### src/rtl/pc_seq_pkg.sv
// rtl/pc_seq_pkg.sv - shared types and widths for the PC sequencer
package pc_seq_pkg;

    localparam int PC_ADDR_W = 6;

    typedef enum logic [2:0] {
        OP_NONE = 3'd0,
        OP_JMP  = 3'd1,
        OP_BRZ  = 3'd2,
        OP_BRNZ = 3'd3,
        OP_CALL = 3'd4,
        OP_RET  = 3'd5
    } op_e;

    typedef enum logic [1:0] {
        RUN    = 2'd0,
        SHADOW = 2'd1,
        HALT   = 2'd2
    } state_e;

endpackage

### src/rtl/pc_sequencer_return_stack.sv
// rtl/pc_sequencer_return_stack.sv - return-address LIFO; a push while full discards the oldest entry
module return_stack
    import pc_seq_pkg::*;
#(
    parameter int WIDTH = PC_ADDR_W,
    parameter int DEPTH = 4
) (
    input  logic             clk,
    input  logic             nReset,
    input  logic             push,
    input  logic             pop,
    input  logic [WIDTH-1:0] pushData,
    output logic             full,
    output logic             empty,
    output logic [WIDTH-1:0] top
);

    localparam int CNT_W = $clog2(DEPTH + 1);
    localparam int IDX_W = $clog2(DEPTH);

    logic [WIDTH-1:0] entries [DEPTH];
    logic [CNT_W-1:0] count;
    logic [CNT_W-1:0] topCnt;

    assign full   = (count == CNT_W'(DEPTH));
    assign empty  = (count == '0);
    assign topCnt = count - CNT_W'(1);
    assign top    = empty ? '0 : entries[topCnt[IDX_W-1:0]];

    // Entry 0 is the oldest; a full push shifts everything down one slot.
    always_ff @(posedge clk or negedge nReset) begin
        if (!nReset) begin
            count <= '0;
            for (int i = 0; i < DEPTH; i++) entries[i] <= '0;
        end else if (push) begin
            if (full) begin
                for (int i = 0; i < DEPTH - 1; i++) entries[i] <= entries[i + 1];
                entries[DEPTH - 1] <= pushData;
            end else begin
                entries[count[IDX_W-1:0]] <= pushData;
                count <= count + CNT_W'(1);
            end
        end else if (pop && !empty) begin
            count <= count - CNT_W'(1);
        end
    end

endmodule

### src/rtl/pc_sequencer.sv
// rtl/pc_sequencer.sv - next-address control for ProgramCounter with return stack; optional RAS_TRAP_EN traps stack errors into HALT
module pc_sequencer
    import pc_seq_pkg::*;
#(
    parameter int ADDR_W = PC_ADDR_W,
`ifdef RAS_TRAP_EN
    parameter logic [ADDR_W-1:0] TRAP_ADDR = 6'd63,
`endif
    parameter int RAS_DEPTH = 4
) (
    input  logic              clk,
    input  logic              nReset,
    input  logic              stall,
    input  logic [2:0]        op,
    input  logic [ADDR_W-1:0] target,
    input  logic              zero_flag,
    input  logic [ADDR_W-1:0] pc_cur,
    output logic              pc_we,
    output logic [ADDR_W-1:0] pc_addr,
    output logic              flush,
    output logic              ras_ovf,
    output logic              ras_unf
);

    state_e            state;
    state_e            nextState;
    logic              pushReq;
    logic              popReq;
    logic              ovfHit;
    logic              unfHit;
    logic              rasFull;
    logic              rasEmpty;
    logic [ADDR_W-1:0] rasTop;
    logic [ADDR_W-1:0] retAddr;

    assign retAddr = pc_cur + ADDR_W'(1);

    return_stack #(
        .WIDTH (ADDR_W),
        .DEPTH (RAS_DEPTH)
    ) u_ras (
        .clk      (clk),
        .nReset   (nReset),
        .push     (pushReq),
        .pop      (popReq),
        .pushData (retAddr),
        .full     (rasFull),
        .empty    (rasEmpty),
        .top      (rasTop)
    );

    // Next-address mux: hold on stall or HALT, redirect on taken ops, otherwise let the PC increment.
    always_comb begin
        pc_we     = 1'b0;
        pc_addr   = '0;
        nextState = state;
        pushReq   = 1'b0;
        popReq    = 1'b0;
        ovfHit    = 1'b0;
        unfHit    = 1'b0;
        case (state)
            RUN: begin
                if (stall) begin
                    pc_we   = 1'b1;
                    pc_addr = pc_cur;
                end else begin
                    case (op)
                        OP_JMP: begin
                            pc_we = 1'b1; pc_addr = target; nextState = SHADOW;
                        end
                        OP_BRZ: if (zero_flag) begin
                            pc_we = 1'b1; pc_addr = target; nextState = SHADOW;
                        end
                        OP_BRNZ: if (!zero_flag) begin
                            pc_we = 1'b1; pc_addr = target; nextState = SHADOW;
                        end
                        OP_CALL: begin
                            ovfHit = rasFull;
                            pc_we  = 1'b1;
`ifdef RAS_TRAP_EN
                            if (rasFull) begin
                                pc_addr = TRAP_ADDR; nextState = HALT;
                            end else begin
                                pushReq = 1'b1; pc_addr = target; nextState = SHADOW;
                            end
`else
                            pushReq   = 1'b1;
                            pc_addr   = target;
                            nextState = SHADOW;
`endif
                        end
                        OP_RET: begin
                            unfHit = rasEmpty;
                            pc_we  = 1'b1;
`ifdef RAS_TRAP_EN
                            if (rasEmpty) begin
                                pc_addr = TRAP_ADDR; nextState = HALT;
                            end else begin
                                popReq = 1'b1; pc_addr = rasTop; nextState = SHADOW;
                            end
`else
                            // An empty stack reads as address 0, which is the underflow target.
                            popReq    = !rasEmpty;
                            pc_addr   = rasTop;
                            nextState = SHADOW;
`endif
                        end
                        default: ;
                    endcase
                end
            end
            SHADOW: begin
                if (stall) begin
                    pc_we   = 1'b1;
                    pc_addr = pc_cur;
                end else begin
                    nextState = RUN;
                end
            end
            HALT: begin
                pc_we   = 1'b1;
                pc_addr = pc_cur;
            end
            default: nextState = RUN;
        endcase
        if (!nReset) begin
            pc_we   = 1'b0;
            pc_addr = '0;
        end
    end

    // State, flush pulse and sticky stack error flags.
    always_ff @(posedge clk or negedge nReset) begin
        if (!nReset) begin
            state   <= RUN;
            flush   <= 1'b0;
            ras_ovf <= 1'b0;
            ras_unf <= 1'b0;
        end else begin
            state <= nextState;
            flush <= (nextState == SHADOW) || (nextState == HALT && state != HALT);
            if (ovfHit) ras_ovf <= 1'b1;
            if (unfHit) ras_unf <= 1'b1;
        end
    end

endmodule

### config.mk
export PLATFORM = ihp-sg13g2
export DESIGN_NAME = pc_sequencer
export DESIGN_NICKNAME = d
export VERILOG_FILES = /design/src/rtl/pc_seq_pkg.sv /design/src/rtl/pc_sequencer_return_stack.sv /design/src/rtl/pc_sequencer.sv
export SDC_FILE = /design/constraint.sdc
export NUM_CORES = 1
export LEC_CHECK = 0
export BUFFER_PORTS_ARGS = -buffer_cell sg13g2_buf_2
export CAP_MARGIN = 20
export CORE_AREA = 22 22 102 105
export DETAILED_ROUTE_END_ITERATION = 16
export DIE_AREA = 0 0 124 127
export PLACE_DENSITY = 0.8
export SLEW_MARGIN = 25
export SYNTH_ARGS = -nofsm -noshare
export SYNTH_HDL_FRONTEND = slang
export SYNTH_SLANG_ARGS = --single-unit
### constraint.sdc
create_clock -name clk -period 1.3 [get_ports clk]
set_input_delay 0.26 -clock clk [delete_from_list [all_inputs] [get_ports clk]]
set_output_delay 0.26 -clock clk [all_outputs]
set_load 0.005 [all_outputs]
==> flow_summary.toml, run 1 <==
[grt]
overflow = 0
grt_pass1_vias = 1921
grt_pass1_wl_um = 12200
grt_use_total_pct = 6.89
grt_antenna_before_repair = 0
grt_max_degree = 9

[timing]
worst_slew_pin_slew_ns = 0.345
slew_headroom_pct = 86.2
clock.fmax_ghz = 0.740
drv_fanout = 0
fin_skew_ns = 0.00370
fin_ws_ns = -0.0517
rsz0062_at_grt = "yes"
setup_violations = 6
slew_violations = 0
period_minus_slack_ns = 1.35
post-route-period-util_pct = 104
finalHoldViolCount = 0
fin_tns_setup_ns = -0.212

[setup_path]
path_common_cell = "buf_2"
cp.arrival_ns = 1.09
worstPathMaxFanout = 4
end_kind = "output port"
critPathLaunchType = "flip-flop"
r2r_setup_slack_ns = 0.08
crit_chain = "or3_2, nor4_2, buf_2, a22oi_1, o21ai_1, buf_2"
critPathRequiredTime_ns = 1.04
reg2reg_depth = 7
r2r_end = "u_ras.entries[3]$_DFFE_PN0P_"
rr_startpoint = "state[1]$_DFF_PN0_"
crit_type = "reg2out"
cpPeakStageDelay_ns = 0.19
slowest_stage = "dfrbpq_2"

[finish]
area_growth_pct = 19.7
antenna_cells = 0
fillers = 312
fin_nets = 299
drive_gt1_share_pct = 23.7

[yosys]
synth_top_area_share_pct = 42.1
synthFlopType = "dfrbpq_1"
seq_area_frac_synth_pct = 42.1
ys_warn_count = 1
synth_common_cells = "dfrbpq_1, o21ai_1, mux2_1, nand3_1, nor2_1"
ys_top_cells_by_area = "dfrbpq_1, mux2_1, mux4_1"
syn_inst = 209
syn-cell-area_um2 = 3610
synthDistinctLibCells = 32
synth_top_area_cell = "dfrbpq_1"
synth_fp_nets = 228
post-synth-top-count-cell = "dfrbpq_1"
ys_seq_elements = 31
avgSynthCellArea_um2 = 17.3

[routing]
detailroute.via_count = 1861
drt_iter0_drc = 80
drt-total-wl_um = 7580
ant_nets = 0
drc = 0
wl_per_cell_um = 27.2
via_per_inst = 6.67
dr.pass1.iters = 4

[floorplanning]
fp-row-count = 21
initial_utilization_pct = 57.1
tap_cells = 0
io_pins = 29
die_h_um = 127
fp.coreArea_um2 = 6330
die_area_um2 = 15700
die_w_um = 124

[placed_design]
place_congestion = 0.542
dpl.hpwl_um = 5970
port_buffers = 28

[cts]
postCtsHoldBufs = 0
numCtsBuffers = 9
clockBufferDepth = 2
clk_pin_slew_ns = 0.04
clock-sinks = 31
cts_max_level = 3
clock_latency_ns = 0.21
cts_tree = "done"
cts-root-buf = "buf_4"

[run_status]
failed_checks = "setup timing"
status = "finished, violations left"

[power_and_ir_drop]
power_switching_mw = 0.713
power.share.clock_pct = 15.4
power_frac_comb_pct = 25.6
ir_drop_v = 0.00553
p_int_mw = 2.38
p_per_area_nw_per_um2 = 715
switching_share_pct = 23.1
seq_power_share_pct = 59.0
leakage_nw = 151
power.total_mw = 3.09

[min_path]
min_path_type = "in2async"

[run]
max-cap-violations = 0
-- worst max path at each step --
stage | from | end | slack [ns]
3_3_place_gp | stall | pc_addr[4] | -0.06
4_1_cts | state[1]$_DFF_PN0_ | pc_addr[0] | -0.06
6_report | state[1]$_DFF_PN0_ | pc_addr[0] | -0.05
2_1_floorplan | op[0] | pc_addr[0] | 0.18
3_5_place_dp | stall | pc_addr[4] | -0.09
5_1_grt | state[1]$_DFF_PN0_ | pc_addr[0] | -0.14
-- metal layers --
layer	wire (um)	GRT usage, %	part of all wire, %
Metal5	4	0	0.053
Metal4	301	0.0306	4.0
Metal3	3300	10.4	43
Metal2	3980	18.3	52
-- critical path: cells and delay by family (launching register included) --
kind	cells	cell delay, ns
compound gates	2	0.13
buf+inv	2	0.23
simple gates	2	0.31
flops	1	0.19
-- power groups by stage --
stage / Sequential [mW] / Combinational, mW / Clock (mW)
after floorplan: 1.77 / 0.550 / 0
after global placement: 1.81 / 0.728 / 0
after detailed placement: 1.82 / 0.746 / 0
after CTS: 1.82 / 0.783 / 0.486
after global routing: 1.84 / 0.854 / 0.528
final: 1.82 / 0.792 / 0.475
-- sequential cells by signal, indices dropped and copies added (netlist names) --
name           flops
flush              1
ras_ovf            1
ras_unf            1
state              1
u_ras.count        3
u_ras.entries     24
-- placed cells by master (no fill, tap or decap), types with 9 or more instances in the layout --
master    netlist  final
mux2_1         19     19
buf_2           8     35
nand3_1        18     18
a22oi_1         9      9
o21ai_1        23     23
dfrbpq_1       31     29
a21oi_1        13     12
nor2_1         14     14
buf_4           1     12
buf_1           3     31
inv_1           9     10
-- timing repair --
item                                    in CTS  in global routing
resized for setup                           12                  5
setup buffers                                7                  1
pin swaps                                    4                  6
endpoints found under the setup margin       6                 13
-- logic make-up after synthesis --
| family | synth area share [%] |
|---|---|
| multiplexers | 15.9 |
| XOR/XNOR | 3.62 |
| AND/OR/NAND/NOR | 18.5 |
| flip-flops | 42.1 |
| buffers and inverters | 5.03 |
| AO/OA/AOI/OAI | 14.9 |
-- through the flow --
step	setup slack (ns)	util, %	hold WS [ns]	area, um2	instances
after floorplan	0.180	-	0.270	3610	209
after global placement	-0.0588	64.0	0.273	4050	262
after detailed placement	-0.0934	64.0	0.273	4050	262
after CTS	-0.0616	67.6	0.256	4280	278
after global routing	-0.138	68.3	0.253	4320	279
final	-0.0517	68.3	0.270	4320	279
-- layout make-up --
| class | instances | area, um2 | area share [%] |
|---|---|---|---|
| timing repair buffer | 73 | 680 | 15.7 |
| clock buffer | 9 | 131 | 3.02 |
| inverter | 9 | 49.0 | 1.13 |
| clock inverter | 1 | 5.44 | 0.126 |
| multi-input combinational | 156 | 1930 | 44.7 |
| sequential | 31 | 1520 | 35.2 |
No activity file was read; power rests on OpenSTA's default activity.
==> run 2: changes to the inputs <==
CORE_AREA = 22 22 100 103   (was 22 22 102 105)
DIE_AREA = 0 0 122 125   (was 0 0 124 127)
PLACE_DENSITY = 0.84   (was 0.8)
clock period = 1.6 ns   (was 1.3 ns; I/O delays follow)
==> run 2 against run 1 <==
The flow now finishes without violations. Hold slack gained 0.015 ns. Sequential power is 18% lower. Final cell count is 7.5% lower. Core utilization fell by 2.8 points. Wire length fell by 6.4%. Register-to-register slack improved by 0.21 ns. Critical path depth is 1 lower. First-iteration DRC count up 56%. Largest cell class unchanged. Clock skew is 0.00093 ns lower. Clock power shrank 18%. Count of clock-buffer cells in the layout stayed put. Die area fell by 3.2%. Largest power group unchanged.
==> flow_summary.toml, run 2 (synthesis gave the netlist of run 1 again) <==
[cts]
numCtsBuffers = 9
cts-root-buf = "buf_4"
clockBufferDepth = 2
clock_latency_ns = 0.22
cts_tree = "done"
cts_max_level = 3
clock-sinks = 31
clk_pin_slew_ns = 0.04
postCtsHoldBufs = 0

[finish]
largestRegisters = "u_ras.entries (24), u_ras.count (3)"
top_register = "u_ras.entries"
final_area_um2 = 4050
area_growth_pct = 12.1
fin_util_pct = 65.5
largest_reg_flops = 24
mostFrequentLayoutCells = "dfrbpq_1, buf_2, o21ai_1, buf_1, mux2_1"
fillers = 312
drive_gt1_share_pct = 19.0
fin_nets = 278
antenna_cells = 0

[grt]
overflow = 0
grt_max_degree = 9
grt_use_total_pct = 6.55
grt_pass1_wl_um = 10900
grt_antenna_before_repair = 0
grt_pass1_vias = 1731

[min_path]
min_path_type = "reg2reg"

[setup_path]
crit_chain = "buf_1, mux4_1, a22oi_1, o21ai_1, buf_2"
r2r_end = "u_ras.entries[5]$_DFFE_PN0P_"
critPathRequiredTime_ns = 1.28
slowest_stage = "dfrbpq_1"
cp.arrival_ns = 1.20
startpoint = "u_ras.count[1]$_DFFE_PN0P_"
critPathLaunchType = "flip-flop"
crit_type = "reg2out"
reg2reg_depth = 5
cpPeakStageDelay_ns = 0.27
rr_startpoint = "state[1]$_DFF_PN0_"
end_kind = "output port"
cp-endpoint = "pc_addr[0]"
worstPathMaxFanout = 8
r2r_setup_slack_ns = 0.29

[power_and_ir_drop]
ir_drop_v = 0.00355
power.total_mw = 2.45
p_per_area_nw_per_um2 = 605
leakage_nw = 153

[timing]
slew_violations = 0
worst_slew_pin_slew_ns = 0.292
setup_violations = 0
post-route-period-util_pct = 94.7
rsz0062_at_grt = "no"
fin_skew_ns = 0.00277
clock.fmax_ghz = 0.660
finalHoldViolCount = 0
slew_headroom_pct = 88.4
period_minus_slack_ns = 1.52
fin_tns_setup_ns = 0
fin_ws_ns = 0.0843
drv_fanout = 0

[placed_design]
dpl.hpwl_um = 5460
port_buffers = 28
pre_cts_ws_ns = 0.101
place_area_um2 = 3880
place_congestion = 0.498

[routing]
ant_nets = 0
dr.pass1.iters = 4
wl_per_cell_um = 27.5
detailroute.via_count = 1784
route.metal3.wl_um = 3390
wl_metal4_um = 205
drt_iter0_drc = 125
drc = 0
wl_metal2_um = 3500
drt-total-wl_um = 7100
via_per_inst = 6.91

[floorplanning]
io_pins = 29
die_h_um = 125
die_w_um = 122
fp-row-count = 21
fp.coreArea_um2 = 6170
initial_utilization_pct = 58.5
die_area_um2 = 15300
tap_cells = 0

[run_status]
status = "complete, no violations"

[run]
max-cap-violations = 0
[run 2: worst min-delay path by stage]
stage | startpoint | endpoint | slack [ns] | cells past startpoint
floorplan | u_ras.entries[17]$_DFFE_PN0P_ | u_ras.entries[17]$_DFFE_PN0P_ | 0.27 | 2
global placement | ras_ovf$_DFFE_PN0P_ | ras_ovf$_DFFE_PN0P_ | 0.27 | 1
detailed placement | ras_ovf$_DFFE_PN0P_ | ras_ovf$_DFFE_PN0P_ | 0.28 | 1
CTS | ras_ovf$_DFFE_PN0P_ | ras_ovf$_DFFE_PN0P_ | 0.29 | 1
global route | stall | flush$_DFF_PN0_ | 0.30 | 3
finish | ras_ovf$_DFFE_PN0P_ | ras_ovf$_DFFE_PN0P_ | 0.29 | 1
[run 2: cell type report]
type,count,area (um2),area share (%)
inverters,9,49.0,1.21
clock inverters,1,5.44,0.135
multi-input cells,156,1910,47.2
clock buffers,9,131,3.23
repair buffers,52,432,10.7
flip-flops and latches,31,1520,37.6
[run 2: repair_timing]
action	in CTS	in global routing
endpoints found under the setup margin	2	5
gates resized for setup	0	2
pin swaps	1	2
setup buffers	0	3
[run 2: through the flow]
| step | hold WS (ns) | instances |
|---|---|---|
| floorplan | 0.270 | 209 |
| global placement | 0.271 | 245 |
| detailed placement | 0.276 | 245 |
| CTS | 0.287 | 255 |
| global route | 0.301 | 258 |
| finish | 0.285 | 258 |
[run 2: worst max-delay path, delay by kind of cell (launching register included)]
family / cells / cell delay (ns)
AOI/OAI and AO/OA: 2 / 0.18
muxes: 1 / 0.20
DFF: 1 / 0.27
buffers and inverters: 2 / 0.32
[run 2: routing by layer]
metal | global-route usage [%] | up-vias | share of wire [%]
Metal4 | 0.0618 | 0 | 2.9
Metal5 | 0 | - | 0
Metal2 | 15.7 | 842 | 49
Metal1 | - | 890 | -
Metal3 | 10.9 | 52 | 48
[run 2: power breakdown]
group	total [mW]	switching [mW]	internal, mW
clock network	0.389	0.182	0.207
logic	0.565	0.255	0.309
registers	1.50	0.127	1.37
total	2.45	0.564	1.88
==> run 3: changes to the inputs <==
clock period = 1.9 ns   (was 1.6 ns; I/O delays follow)
==> run 3 against run 2 <==
Final cell count is 1.6% lower. Count of clock-buffer cells in the layout stayed put. Total power is 16% lower. Largest power group unchanged. Via count is 2.3% lower. Flip-flop and latch count stayed put. Global-route usage is 0.21 points higher. Clock skew is 0.0026 ns higher. Wire length is 1.2% lower. Critical path depth stayed put. Hold slack better by 0.0043 ns.
==> flow_summary.toml, run 3 (synthesis gave the netlist of run 1 again) <==
[floorplanning]
tap_cells = 0
die_area_um2 = 15300
initial_utilization_pct = 58.5
io_pins = 29
fp-row-count = 21
die_h_um = 125
fp.coreArea_um2 = 6170
die_w_um = 122

[cts]
cts_tree = "done"
cts_setup_buffers = 0
cts_resized = 0
clock_latency_ns = 0.22
postCtsHoldBufs = 0
clockBufferDepth = 2
clock-sinks = 31
numCtsBuffers = 9
cts-root-buf = "buf_4"
cts_max_level = 3
clk_pin_slew_ns = 0.04

[timing]
clock.fmax_ghz = 0.587
fin_skew_ns = 0.00536
setup_violations = 0
slew_violations = 0
fin_tns_setup_ns = 0
period_minus_slack_ns = 1.70
drv_fanout = 0
post-route-period-util_pct = 89.7
rsz0062_at_grt = "no"
worst_slew_pin_slew_ns = 0.417
slew_headroom_pct = 83.4
finalHoldViolCount = 0

[placed_design]
dpl.hpwl_um = 5450
place_congestion = 0.495
port_buffers = 28

[setup_path]
end_kind = "output port"
crit_chain = "buf_1, mux4_1, a22oi_1, o21ai_1, buf_2"
critPathLaunchType = "flip-flop"
slowest_stage = "mux4_1"
crit_type = "reg2out"
cpPeakStageDelay_ns = 0.30
worstPathMaxFanout = 8
critPathRequiredTime_ns = 1.52
reg2reg_depth = 5
cp.arrival_ns = 1.32

[min_path]
hold_depth = 1
min_path_type = "reg2reg"

[grt]
grt_use_total_pct = 6.76
overflow = 0
grt_pass1_vias = 1789
grt_max_degree = 9
grt_pass1_wl_um = 11200
grt_antenna_before_repair = 0

[finish]
largestRegisters = "u_ras.entries (24), u_ras.count (3)"
drive_gt1_share_pct = 18.5
largest_reg_flops = 24
mostFrequentLayoutCells = "dfrbpq_1, buf_2, o21ai_1, mux2_1, buf_1"
top_register = "u_ras.entries"
fin_util_pct = 65.0
antenna_cells = 0
fin_nets = 274
mostFrequentLayoutCell = "dfrbpq_1"
area_growth_pct = 11.2

[routing]
ant_nets = 0
route.metal3.wl_um = 3370
dr.pass1.iters = 4
route.top_layer_used = "Metal5"
via_per_inst = 6.86
wl_per_cell_um = 27.6
drt_iter0_drc = 108
wl_metal4_um = 231
drc = 0
detailroute.via_count = 1743
drt-total-wl_um = 7010
wl_metal2_um = 3380

[run]
max-cap-violations = 0

[run_status]
status = "complete, no violations"

[power_and_ir_drop]
ir_drop_v = 0.00462
p_per_area_nw_per_um2 = 511
leakage_nw = 153
==> run 3: through the flow <==
stage               total power [mW]  hold slack (ns)  cell area (um2)  std cells  setup slack, ns
floorplan                       1.59            0.270             3610        209            0.540
global route                    2.14            0.301             4010        254           0.0830
CTS                             2.06            0.290             4010        254            0.182
detailed placement              1.73            0.277             3880        244            0.247
global placement                1.72            0.273             3880        244            0.267
finish                          2.05            0.290             4010        254            0.196
==> run 3: worst max-delay path: cells and delay by family (launching register included) <==
kind,cells,cell delay (ns)
compound gates,2,0.17
buf+inv,2,0.36
flops,1,0.28
mux,1,0.30
==> run 3: power by group <==
group	internal, mW	switching (mW)
Sequential	1.15	0.101
Combinational	0.258	0.214
Clock	0.174	0.152
Total	1.58	0.467
==> run 3: area by class of cell <==
cell class / instances / area (um2)
fillers: 326 / 2160
multi-input cells: 156 / 1910
flip-flops and latches: 31 / 1520
repair buffers: 48 / 401
clock buffers: 9 / 131
inverters: 9 / 49.0
clock inverters: 1 / 5.44
==> run 3: final timing paths <==
kind	to	slack (ns)	startpoint
hold / removal	ras_ovf$_DFFE_PN0P_	0.29	ras_ovf$_DFFE_PN0P_
hold reg to reg	ras_ovf$_DFFE_PN0P_	0.29	ras_ovf$_DFFE_PN0P_
setup reg to reg	u_ras.entries[1]$_DFFE_PN0P_	0.48	u_ras.count[0]$_DFFE_PN0P_
setup / recovery	pc_addr[1]	0.20	u_ras.count[0]$_DFFE_PN0P_
min in group asynchronous	flush$_DFF_PN0_	0.54	nReset
max in group asynchronous	u_ras.entries[8]$_DFFE_PN0P_	0.88	nReset
==> run 3: metal layers <==
metal   global-route usage, %  up-vias
Metal5                      0        -
Metal4                      0        2
Metal3                   10.7       49
Metal2                   17.0      802
Metal1                      -      890
